### src/rtl/paralelo_serial_tx.sv
// Transmit serializer: 9-bit {valid, byte} words out as 2-bit pairs, MSB pair first.
// A COM preamble of SYNC_COUNT symbols follows every reset so the receiver can align.
module paralelo_serial_tx #(
  parameter logic [7:0]  COM        = 8'hBC,
  parameter logic [7:0]  IDLE       = 8'h7C,
  parameter int unsigned SYNC_COUNT = 4
) (
  input  logic       clk_16,
  input  logic       reset,
  input  logic [8:0] in_paralelo,
  output logic [1:0] serial,
  output logic       load,
  output logic       active
);

  localparam int unsigned SYM_W   = 8;
  localparam int unsigned PHASE_W = 2;
  localparam int unsigned CNT_W   = 4;

  localparam logic [CNT_W-1:0]   SYNC_LAST  = CNT_W'(SYNC_COUNT - 1);
  localparam logic [PHASE_W-1:0] PHASE_LAST = '1;

  typedef enum logic [1:0] {
    ST_RESET  = 2'd0,
    ST_SYNC   = 2'd1,
    ST_ACTIVE = 2'd2
  } state_t;

  state_t             state;
  logic [PHASE_W-1:0] phase;
  logic [SYM_W-1:0]   shift;
  logic [CNT_W-1:0]   sync_cnt;

  logic               sym_end;
  logic               sync_done;
  logic [SYM_W-1:0]   next_sym;

  // Symbol boundary decode and the word picked up at that boundary
  assign sym_end   = (phase == PHASE_LAST);
  assign sync_done = (sync_cnt == SYNC_LAST);
  assign next_sym  = in_paralelo[8] ? in_paralelo[SYM_W-1:0] : IDLE;

  assign load   = sym_end && ((state == ST_ACTIVE) || ((state == ST_SYNC) && sync_done));
  assign serial = shift[SYM_W-1 -: 2];

  // Preamble / data state machine; unknown encodings restart like RESET
  always_ff @(posedge clk_16 or posedge reset) begin
    if (reset) begin
      state    <= ST_RESET;
      phase    <= '0;
      shift    <= '0;
      sync_cnt <= '0;
      active   <= 1'b0;
    end else begin
      case (state)
        ST_SYNC: begin
          if (sym_end) begin
            phase <= '0;
            if (sync_done) begin
              state    <= ST_ACTIVE;
              active   <= 1'b1;
              sync_cnt <= '0;
              shift    <= next_sym;
            end else begin
              sync_cnt <= sync_cnt + CNT_W'(1);
              shift    <= COM;
            end
          end else begin
            phase <= phase + PHASE_W'(1);
            shift <= {shift[SYM_W-3:0], 2'b00};
          end
        end
        ST_ACTIVE: begin
          if (sym_end) begin
            phase <= '0;
            shift <= next_sym;
          end else begin
            phase <= phase + PHASE_W'(1);
            shift <= {shift[SYM_W-3:0], 2'b00};
          end
        end
        default: begin
          state    <= ST_SYNC;
          phase    <= '0;
          shift    <= COM;
          sync_cnt <= '0;
          active   <= 1'b0;
        end
      endcase
    end
  end

endmodule
### config.mk
export PLATFORM = ihp-sg13g2
export DESIGN_NAME = paralelo_serial_tx
export DESIGN_NICKNAME = d
export VERILOG_FILES = /design/src/rtl/paralelo_serial_tx.sv
export SDC_FILE = /design/constraint.sdc
export NUM_CORES = 1
export LEC_CHECK = 0
export BUFFER_PORTS_ARGS = -buffer_cell sg13g2_buf_4
export CAP_MARGIN = 25
export CORE_AREA = 20 20 83 86
export DETAILED_ROUTE_END_ITERATION = 16
export DIE_AREA = 0 0 103 106
export HOLD_SLACK_MARGIN = 0.03
export PLACE_DENSITY = 0.63
export SLEW_MARGIN = 20
export SYNTH_ARGS = -nofsm -noshare
export SYNTH_HDL_FRONTEND = slang
export SYNTH_SLANG_ARGS = --single-unit
### constraint.sdc
create_clock -name clk_16 -period 0.83 [get_ports clk_16]
set_clock_uncertainty 0.05 [all_clocks]
set_input_delay 0 -clock clk_16 [delete_from_list [all_inputs] [get_ports clk_16]]
set_output_delay 0 -clock clk_16 [all_outputs]
set_load 0.005 [all_outputs]
==> results of run 1 <==
power by group through the flow:
| stage | logic [mW] | clock network [mW] | registers [mW] |
|---|---|---|---|
| final | 0.0906 | 0.337 | 1.04 |
| after global placement | 0.0620 | 0 | 1.05 |
| after global routing | 0.0975 | 0.382 | 1.04 |
| after detailed placement | 0.0629 | 0 | 1.05 |
| after floorplan | 0.0230 | 0 | 1.05 |
| after CTS | 0.0863 | 0.347 | 1.04 |
path summary, 6_finish.rpt:
path,end,cells after the start
setup / recovery,shift[4],5
hold / removal,shift[6],4
setup reg to reg,shift[4],5
hold reg to reg,shift[4],2
max in group asynchronous,sync_cnt[2],3
min in group asynchronous,shift[0],3
flip-flops by register name, summed over array words and instances, names as in the netlist:
signal and cells:
sync_cnt 4, state 1, shift 8, phase 2, active 1
final cells by class:
type,count,area [sq um]
Inverter,8,43.5
Clock buffer,8,67.1
Sequential cell,16,795
Timing Repair Buffer,61,726
Fill cell,205,1470
Multi-Input combinational cell,61,675
Yosys cell counts:
| master | n |
|---|---|
| nor2b_1 | 3 |
| nor2_1 | 3 |
| a221oi_1 | 5 |
| xor2_1 | 1 |
| or4_1 | 1 |
| nand2b_1 | 2 |
| and2_1 | 2 |
| buf_2 | 1 |
| and3_1 | 1 |
| a21o_1 | 2 |
| nand4_1 | 3 |
| xnor2_1 | 3 |
| a22oi_1 | 1 |
| nor3_1 | 7 |
| inv_1 | 8 |
| nor4_1 | 4 |
| buf_1 | 3 |
| a21oi_1 | 5 |
| nand2_1 | 7 |
| o21ai_1 | 3 |
| nor2b_2 | 1 |
| dfrbpq_1 | 16 |
| nor2_2 | 1 |
| nand3_1 | 6 |
worst register-to-register path: stages, from the launching register on:
cell and delay [ns]:
dfrbpq_2 0.20, buf_8 0.08, nand2b_1 0.10, buf_4 0.11, nor4_1 0.17, a221oi_1 0.07
per-stage QoR:
stage / setup TNS, ns / utilization, % / std cells / hold slack [ns]
floorplan: 0 / - / 89 / 0.0317
global placement: -0.00871 / 48.7 / 123 / 0.0961
detailed placement: -0.0425 / 48.7 / 123 / 0.104
CTS: -0.0747 / 56.9 / 150 / 0.0433
global route: -0.949 / 61.1 / 154 / 0.0533
finish: -0.293 / 61.1 / 154 / 0.0534
routing by layer:
| layer | GRT usage, % | vias to the layer above |
|---|---|---|
| Metal1 | - | 460 |
| Metal2 | 12.9 | 382 |
| Metal3 | 6.62 | 13 |
| Metal4 | 0 | 0 |
| Metal5 | 0 | - |
cell families (layout without fill, tap and decap cells):
family,count (synthesis),in the layout,synth area share [%]
AO/OA/AOI/OAI,16,16,12.3
AND/OR/NAND/NOR,41,41,25.8
XOR/XNOR,4,4,3.93
flip-flops,16,16,53.0
buffers and inverters,12,77,5.03
layout by cell type, fill, tap and decap left out, types with 3 or more instances in the layout:
master / Yosys / routed
buf_1: 3 / 28
buf_4: 0 / 16
buf_2: 1 / 12
dfrbpq_1: 16 / 10
inv_1: 8 / 8
dlygate4sd3_1: 0 / 8
nand3_1: 6 / 6
nor3_1: 7 / 6
nand2_1: 7 / 6
dfrbpq_2: 0 / 6
a221oi_1: 5 / 5
buf_8: 0 / 5
a21oi_1: 5 / 4
o21ai_1: 3 / 3
xnor2_1: 3 / 3
nor2b_1: 3 / 3
nor4_2: 0 / 3
nand4_1: 3 / 3
what timing repair did:
item / in CTS / in global routing
endpoints found under the setup margin: 10 / 15
setup buffers: 11 / 5
endpoints found under the hold margin: 7 / 0
resized for setup: 12 / 14
hold buffers: 8 / 0
pin swaps: 10 / 10
cloned: 0 / 0
==> impl_metrics.tcl, run 1 <==
set metrics [dict create \
    status "finished, violations left" \
    violations "negative setup slack" \
    crit_start "state[0]" \
    tap_cells 0 \
    track_usage_pct 4.63 \
    path_buf_inv 2 \
    finalCritPeriodShare_pct 108 \
    antenna_found_initial 0 \
    fanout_violations 0 \
    hold_viol 0 \
    power_frac_seq_pct 70.8 \
    wl_metal4_um 41 \
    synth_area_leader_cell "dfrbpq_1" \
    slowest_delay_ns 0.20 \
    layout-drive-gt1-share_pct 32.5 \
    grt_pass1_wl_um 5370 \
    grt_setup_unrepaired "true" \
    drcViolationCount 0 \
    max_freq_mhz 1110 \
    crit_path_cell_trace "buf_8, nand2b_1, buf_4, nor4_1, a221oi_1" \
    top_layer "Metal4" \
    leakagePower_nw 109 \
    wl_metal2_um 1950 \
    postSynthAreaPerCell_sq_um 16.6 \
    synth-seq-area-share_pct 53.0 \
    drtIter0Drc 50 \
    die_h_um 106 \
    reg2reg_from "state[0]" \
    p_clk_share_pct 23.0 \
    worstSetupPathType "register to register" \
    period_minus_slack_ns 0.898 \
    hp-start "in_paralelo[6]" \
    postRouteAntennaNets 0 \
    worst_pin_slew_ns 0.240 \
    viasPerCell 5.55 \
    grt_pass1_vias 945 \
    antenna_cells 0 \
    maxSlewHeadroom_pct 90.4 \
    worstPathArrival_ns 0.91 \
    p_sw_share_pct 14.6 \
    clkTransAtPathRegs_ns 0.05 \
    nets 164 \
    cts_tree "done" \
    crit_path_end_kind "register" \
    placed_area_sq_mm 0.00184 \
    dpl.hpwl_um 2190 \
    cp-start-kind "register" \
    place_congestion 0.504 \
    grt_overflow_total 0 \
    rows 16 \
    critPathSlowestCell "dfrbpq_2" \
    synthCells 89 \
    initial_core_util_pct 39.2 \
    share_comb_of_total_power_pct 6.2 \
    wl_um 3320 \
    power.density_mw_per_mm2 635 \
    wl_metal3_um 1330 \
    syn-cell-area_sq_mm 0.00148 \
    wl_per_cell_um 21.6 \
    portBuffers 14 \
    critPathMaxFanout 5 \
    post-place-ws_ns -0.0145 \
    synth_top_area_share_pct 53.0 \
    clk_latency_ns 0.19 \
    intPower_mw 1.25 \
    yosysUniqueCellTypes 24 \
    grt_max_degree 9 \
    hold_class "primary input to register" \
    cpLargestDelayFamily "simple AND/OR/NAND/NOR gates" \
    cts.sinks 16 \
    root_buffer "buf_2" \
    fin_area_sq_mm 0.00231 \
    ys_ff_latch 16 \
    die-area_sq_mm 0.0109 \
    ys_warn_count 1 \
    setup_ws_ns -0.0685 \
    rrSetupSlack_ns -0.07 \
    cp.required_ns 0.84 \
    numCtsBuffers 5 \
    fp.dieW_um 103 \
    drt_pre_antenna_iters 4 \
    htreeDepth 2 \
    finalSetupViolations 10 \
    synth_fp_nets 100 \
    core_sq_mm 0.00377 \
    drv_cap 0 \
    slew_viol_final 0 \
    syn2layout_area_growth_pct 56.0 \
    power.switching_uw 214 \
    io_pins 15 \
    clockBufferDepth 2 \
    synthTopCellsByArea "dfrbpq_1 53%, a221oi_1 4.9%, nor3_1 4.3%, nand3_1 3.7%, nand2_1 3.4%" \
    totalPowerFinal_mw 1.46 \
    ir_drop_uv 3000 \
    vias 855 \
]
No activity file was read; power rests on OpenSTA's default activity.
==> inputs of run 2 (changes only) <==
--- a/config.mk
+++ b/config.mk
@@ -7,11 +7,14 @@
 export LEC_CHECK = 0
 export BUFFER_PORTS_ARGS = -buffer_cell sg13g2_buf_4
 export CAP_MARGIN = 25
-export CORE_AREA = 20 20 83 86
+export CELL_PAD_IN_SITES_DETAIL_PLACEMENT = 0
+export CELL_PAD_IN_SITES_GLOBAL_PLACEMENT = 2
+export CORE_MARGIN = 20
+export CORE_UTILIZATION = 32
 export DETAILED_ROUTE_END_ITERATION = 16
-export DIE_AREA = 0 0 103 106
+export GPL_TIMING_DRIVEN = 0
 export HOLD_SLACK_MARGIN = 0.03
-export PLACE_DENSITY = 0.63
+export PLACE_DENSITY = 0.77
 export SLEW_MARGIN = 20
 export SYNTH_ARGS = -nofsm -noshare
 export SYNTH_HDL_FRONTEND = slang
==> impl_metrics.tcl, run 2 (synthesis results as in run 1) <==
set metrics [dict create \
    status "finished, violations left" \
    violations "negative setup slack" \
    p_sw_share_pct 15.5 \
    drcViolationCount 0 \
    power.switching_uw 230 \
    viasPerCell 5.55 \
    tap_cells 0 \
    critPathSlowestCell "dfrbpq_2" \
    r2r-end "shift[6]" \
    portBuffers 14 \
    slowest_delay_ns 0.21 \
    hold_ws_ns 0.0553 \
    antenna_cells 0 \
    cts.sinks 16 \
    grt_max_degree 9 \
    finalSetupViolations 10 \
    power_frac_seq_pct 69.8 \
    p_clk_share_pct 23.9 \
    postRouteAntennaNets 0 \
    setup_ws_ns -0.0417 \
    clkTransAtPathRegs_ns 0.06 \
    track_usage_pct 4.36 \
    fin_area_sq_mm 0.00227 \
    crit_path_cell_trace "and2_2, nand3_1, a21oi_2, buf_4" \
    reg2reg_from "state[0]" \
    grt_use_metal2_pct 10.7 \
    rrSetupSlack_ns -0.04 \
    intPower_mw 1.25 \
    fillers 263 \
    die_h_um 108 \
    slew_viol_final 0 \
    io_pins 15 \
    min_path_cells 4 \
    htreeDepth 2 \
    cp-start-kind "register" \
    die-area_sq_mm 0.0117 \
    post-place-ws_ns -0.190 \
    grt_pass1_vias 894 \
    hold_viol 0 \
    final_common_cell "buf_1" \
    numCtsBuffers 5 \
    grt_setup_unrepaired "true" \
    cts_tree "done" \
    drv_cap 0 \
    hp-start "in_paralelo[6]" \
    use_metal3_pct 7.16 \
    leakagePower_nw 145 \
    core_sq_mm 0.00435 \
    metal4_usage_pct 0 \
    worst_pin_slew_ns 0.246 \
    critPathMaxFanout 3 \
    cp.required_ns 0.78 \
    wl_um 3250 \
    grt_pass1_wl_um 5390 \
    fp.dieW_um 108 \
    initial_core_util_pct 34.0 \
    top_regs "shift: 8 flops, sync_cnt: 4 flops, phase: 2 flops" \
    regMostFlops "shift" \
    ir_drop_uv 4610 \
    finalSetupTns_ns -0.204 \
    placed_area_sq_mm 0.00171 \
    drt_pre_antenna_iters 4 \
    antenna_found_initial 0 \
    grt_busiest_layer "Metal2" \
    drtIter0Drc 22 \
    power.density_mw_per_mm2 652 \
    worstSetupPathType "register to output pin" \
    rr_worst_depth 5 \
    grt_overflow_total 0 \
    dpl.hpwl_um 2110 \
    fanout_violations 0 \
    worstPathArrival_ns 0.82 \
    period_minus_slack_ns 0.872 \
    max_freq_mhz 1150 \
    nets 157 \
    root_buffer "buf_2" \
    hold_class "primary input to register" \
    rows 17 \
    share_comb_of_total_power_pct 6.3 \
    regArea_sq_um 795 \
    largest_register_ffs 8 \
    clk_latency_ns 0.19 \
    layout-drive-gt1-share_pct 36.7 \
    whs_endpoint "shift[6]" \
    final_cell_mix "21 x buf_1, 15 x buf_4, 12 x buf_2" \
    vias 816 \
    maxSlewHeadroom_pct 90.2 \
    crit_path_end_kind "output pin" \
    place_congestion 0.505 \
    syn2layout_area_growth_pct 53.7 \
    wl_per_cell_um 22.1 \
    multi_input_area_sq_um 691 \
    clockBufferDepth 2 \
    finalCritPeriodShare_pct 105 \
]
==> run 2: cell type report <==
class | count | share of cell area [%]
Timing Repair Buffer | 50 | 27.7
Inverter | 8 | 1.92
Multi-Input combinational cell | 61 | 30.4
Clock buffer | 8 | 2.95
Sequential cell | 16 | 35.0
Buffer | 4 | 2.08
==> run 2: power groups by stage <==
stage | registers, mW | logic, mW | clock network [mW]
after floorplan | 1.05 | 0.0230 | 0
after global placement | 1.05 | 0.0631 | 0
after detailed placement | 1.05 | 0.0658 | 0
after CTS | 1.03 | 0.0935 | 0.364
after global routing | 1.03 | 0.101 | 0.398
final | 1.03 | 0.0929 | 0.354
==> run 2: worst max-delay path by stage <==
stage / startpoint / endpoint / slack [ns]
final: sync_cnt[0] / load / -0.04
after global routing: state[0] / load / -0.14
after CTS: state[0] / load / -0.05
after detailed placement: phase[0] / shift[5] / -0.19
after global placement: state[0] / shift[2] / -0.12
after floorplan: state[0] / shift[2] / 0.03
==> run 2: per-layer routing <==
layer | routed length, um | vias to the layer above
Metal4 | 3 | 0
Metal1 | - | 442
Metal5 | 0 | -
Metal3 | 1500 | 2
Metal2 | 1750 | 372
==> run 2: per-stage QoR <==
| stage | cells | util [%] | power (mW) |
|---|---|---|---|
| floorplan | 89 | - | 1.07 |
| global placement | 103 | 38.7 | 1.11 |
| detailed placement | 106 | 39.2 | 1.11 |
| CTS | 144 | 50.3 | 1.49 |
| global route | 147 | 52.3 | 1.53 |
| finish | 147 | 52.3 | 1.48 |
==> run 2: repair_timing <==
action | CTS | global route
setup buffers | 22 | 3
endpoints found under the setup margin | 15 | 15
resized for setup | 26 | 8
pin swaps | 15 | 13
hold buffers | 9 | 0
endpoints found under the hold margin | 8 | 0
==> run 2: critical path: cells and delay by family (launching register included) <==
kind / cells / cell delay, ns
buffers and inverters: 1 / 0.10
flip-flops: 1 / 0.21
AND/OR/NAND/NOR: 2 / 0.24
AO/OA/AOI/OAI: 1 / 0.09
==> inputs of run 3 (changes only) <==
--- a/config.mk
+++ b/config.mk
@@ -19,3 +19,4 @@
 export SYNTH_ARGS = -nofsm -noshare
 export SYNTH_HDL_FRONTEND = slang
 export SYNTH_SLANG_ARGS = --single-unit
+export TNS_END_PERCENT = 10
==> impl_metrics.tcl, run 3 (synthesis results as in run 1) <==
set metrics [dict create \
    finalSetupViolations 11 \
    portBuffers 14 \
    postRouteAntennaNets 0 \
    worstPathArrival_ns 0.92 \
    grt_setup_unrepaired "true" \
    placed_area_sq_mm 0.00171 \
    htreeDepth 2 \
    period_minus_slack_ns 0.897 \
    antenna_cells 0 \
    syn2layout_area_growth_pct 48.3 \
    min_path_cells 4 \
    dpl.hpwl_um 2110 \
    clk_latency_ns 0.19 \
    regMostFlops "shift" \
    clkTransAtPathRegs_ns 0.06 \
    wl_metal3_um 1470 \
    finalSetupTns_ns -0.246 \
    grt_overflow_total 0 \
    cp.required_ns 0.86 \
    numCtsBuffers 5 \
    critPathMaxFanout 4 \
    grt_pass1_vias 886 \
    cp-start-kind "register" \
    rows 17 \
    grt_pass1_wl_um 5370 \
    ir_drop_uv 6050 \
    nets 154 \
    leakagePower_nw 149 \
    multi_input_area_sq_um 673 \
    tap_cells 0 \
    core_sq_mm 0.00435 \
    fp.dieW_um 108 \
    hold_viol 0 \
    hold_class "primary input to register" \
    initial_core_util_pct 34.0 \
    grt_max_degree 9 \
    hold_ws_ns 0.0553 \
    fin_area_sq_mm 0.00219 \
    wl_per_cell_um 22.4 \
    final_cell_mix "17 x buf_1, 16 x buf_2, 15 x buf_4" \
    clockBufferDepth 2 \
    worstSetupPathType "register to register" \
    power.density_mw_per_mm2 675 \
    place_congestion 0.505 \
    crit_path_end_kind "register" \
    vias 808 \
    regArea_sq_um 797 \
    finalCritPeriodShare_pct 108 \
    largest_register_ffs 8 \
    post-route-util_pct 50.4 \
    antenna_found_initial 0 \
    maxSlewHeadroom_pct 90.4 \
    fanout_violations 0 \
    final_common_cell "buf_1" \
    top_regs "shift: 8 flops, sync_cnt: 4 flops, phase: 2 flops" \
    wl_metal2_um 1690 \
    drt_pre_antenna_iters 4 \
    drcViolationCount 0 \
    max_freq_mhz 1110 \
    violations "negative setup slack" \
    die_h_um 108 \
    wl_metal4_um 64 \
    io_pins 15 \
    root_buffer "buf_2" \
    worst_pin_slew_ns 0.242 \
    wl_um 3220 \
    rr_worst_depth 5 \
    cts.sinks 16 \
    drtIter0Drc 32 \
    die-area_sq_mm 0.0117 \
    status "finished, violations left" \
    viasPerCell 5.61 \
    fillers 269 \
    layout-drive-gt1-share_pct 36.1 \
    drv_cap 0 \
    cts_tree "done" \
    slew_viol_final 0 \
    setup_ws_ns -0.0671 \
    track_usage_pct 4.39 \
]
## run 3: cell count changes in the layout (fill, tap and decap cells not counted), moves of 2 or more
cell	before	now
nor2_2	4	2
buf_8	5	2
buf_1	21	17
buf_2	12	16
nor2_1	0	2
## run 3: metrics by stage
| step | power, mW | std cells | setup WS [ns] |
|---|---|---|---|
| floorplan | 1.07 | 89 | 0.0260 |
| global placement | 1.11 | 103 | -0.124 |
| detailed placement | 1.11 | 106 | -0.190 |
| CTS | 1.49 | 142 | -0.0561 |
| global route | 1.53 | 144 | -0.131 |
| finish | 1.48 | 144 | -0.0671 |
## run 3: critical path, stage by stage (launching register included)
cell and delay [ns]:
dfrbpq_2 0.20, buf_2 0.09, xnor2_1 0.13, buf_2 0.12, nor3_2 0.08, a21o_1 0.11
## run 3: what timing repair did
| item | in CTS | in global routing |
|---|---|---|
| setup endpoints to repair | 15 | 15 |
| resized for setup | 23 | 6 |
| setup buffers | 19 | 2 |
| endpoints found under the hold margin | 8 | 0 |
| pin swaps | 11 | 5 |
| hold buffers | 9 | 0 |
## run 3: worst paths after layout
path	slack, ns	startpoint	endpoint
min in group asynchronous	0.23	reset	active
max reg2reg	-0.07	state[0]	shift[6]
max	-0.07	state[0]	shift[6]
max in group asynchronous	0.20	reset	shift[6]
min	0.06	in_paralelo[6]	shift[6]
min reg2reg	0.24	shift[3]	shift[5]
## run 3: cell type report
cell class / instances / area share [%]
multi-input combinational: 61 / 30.7
clock buffer: 8 / 3.06
sequential: 16 / 36.3
buffer: 4 / 2.15
inverter: 8 / 1.99
timing repair buffer: 47 / 25.8
## run 3: where the power goes
part / switching (mW) / internal [mW]
Clock: 0.192 / 0.160
Combinational: 0.0327 / 0.0599
Sequential: 0.00247 / 1.03
Total: 0.227 / 1.25
## run 3: per-layer routing
metal | part of all wire [%] | track usage (%)
Metal5 | 0 | 0
Metal4 | 2.0 | 0
Metal3 | 45 | 7.12
Metal2 | 53 | 10.9
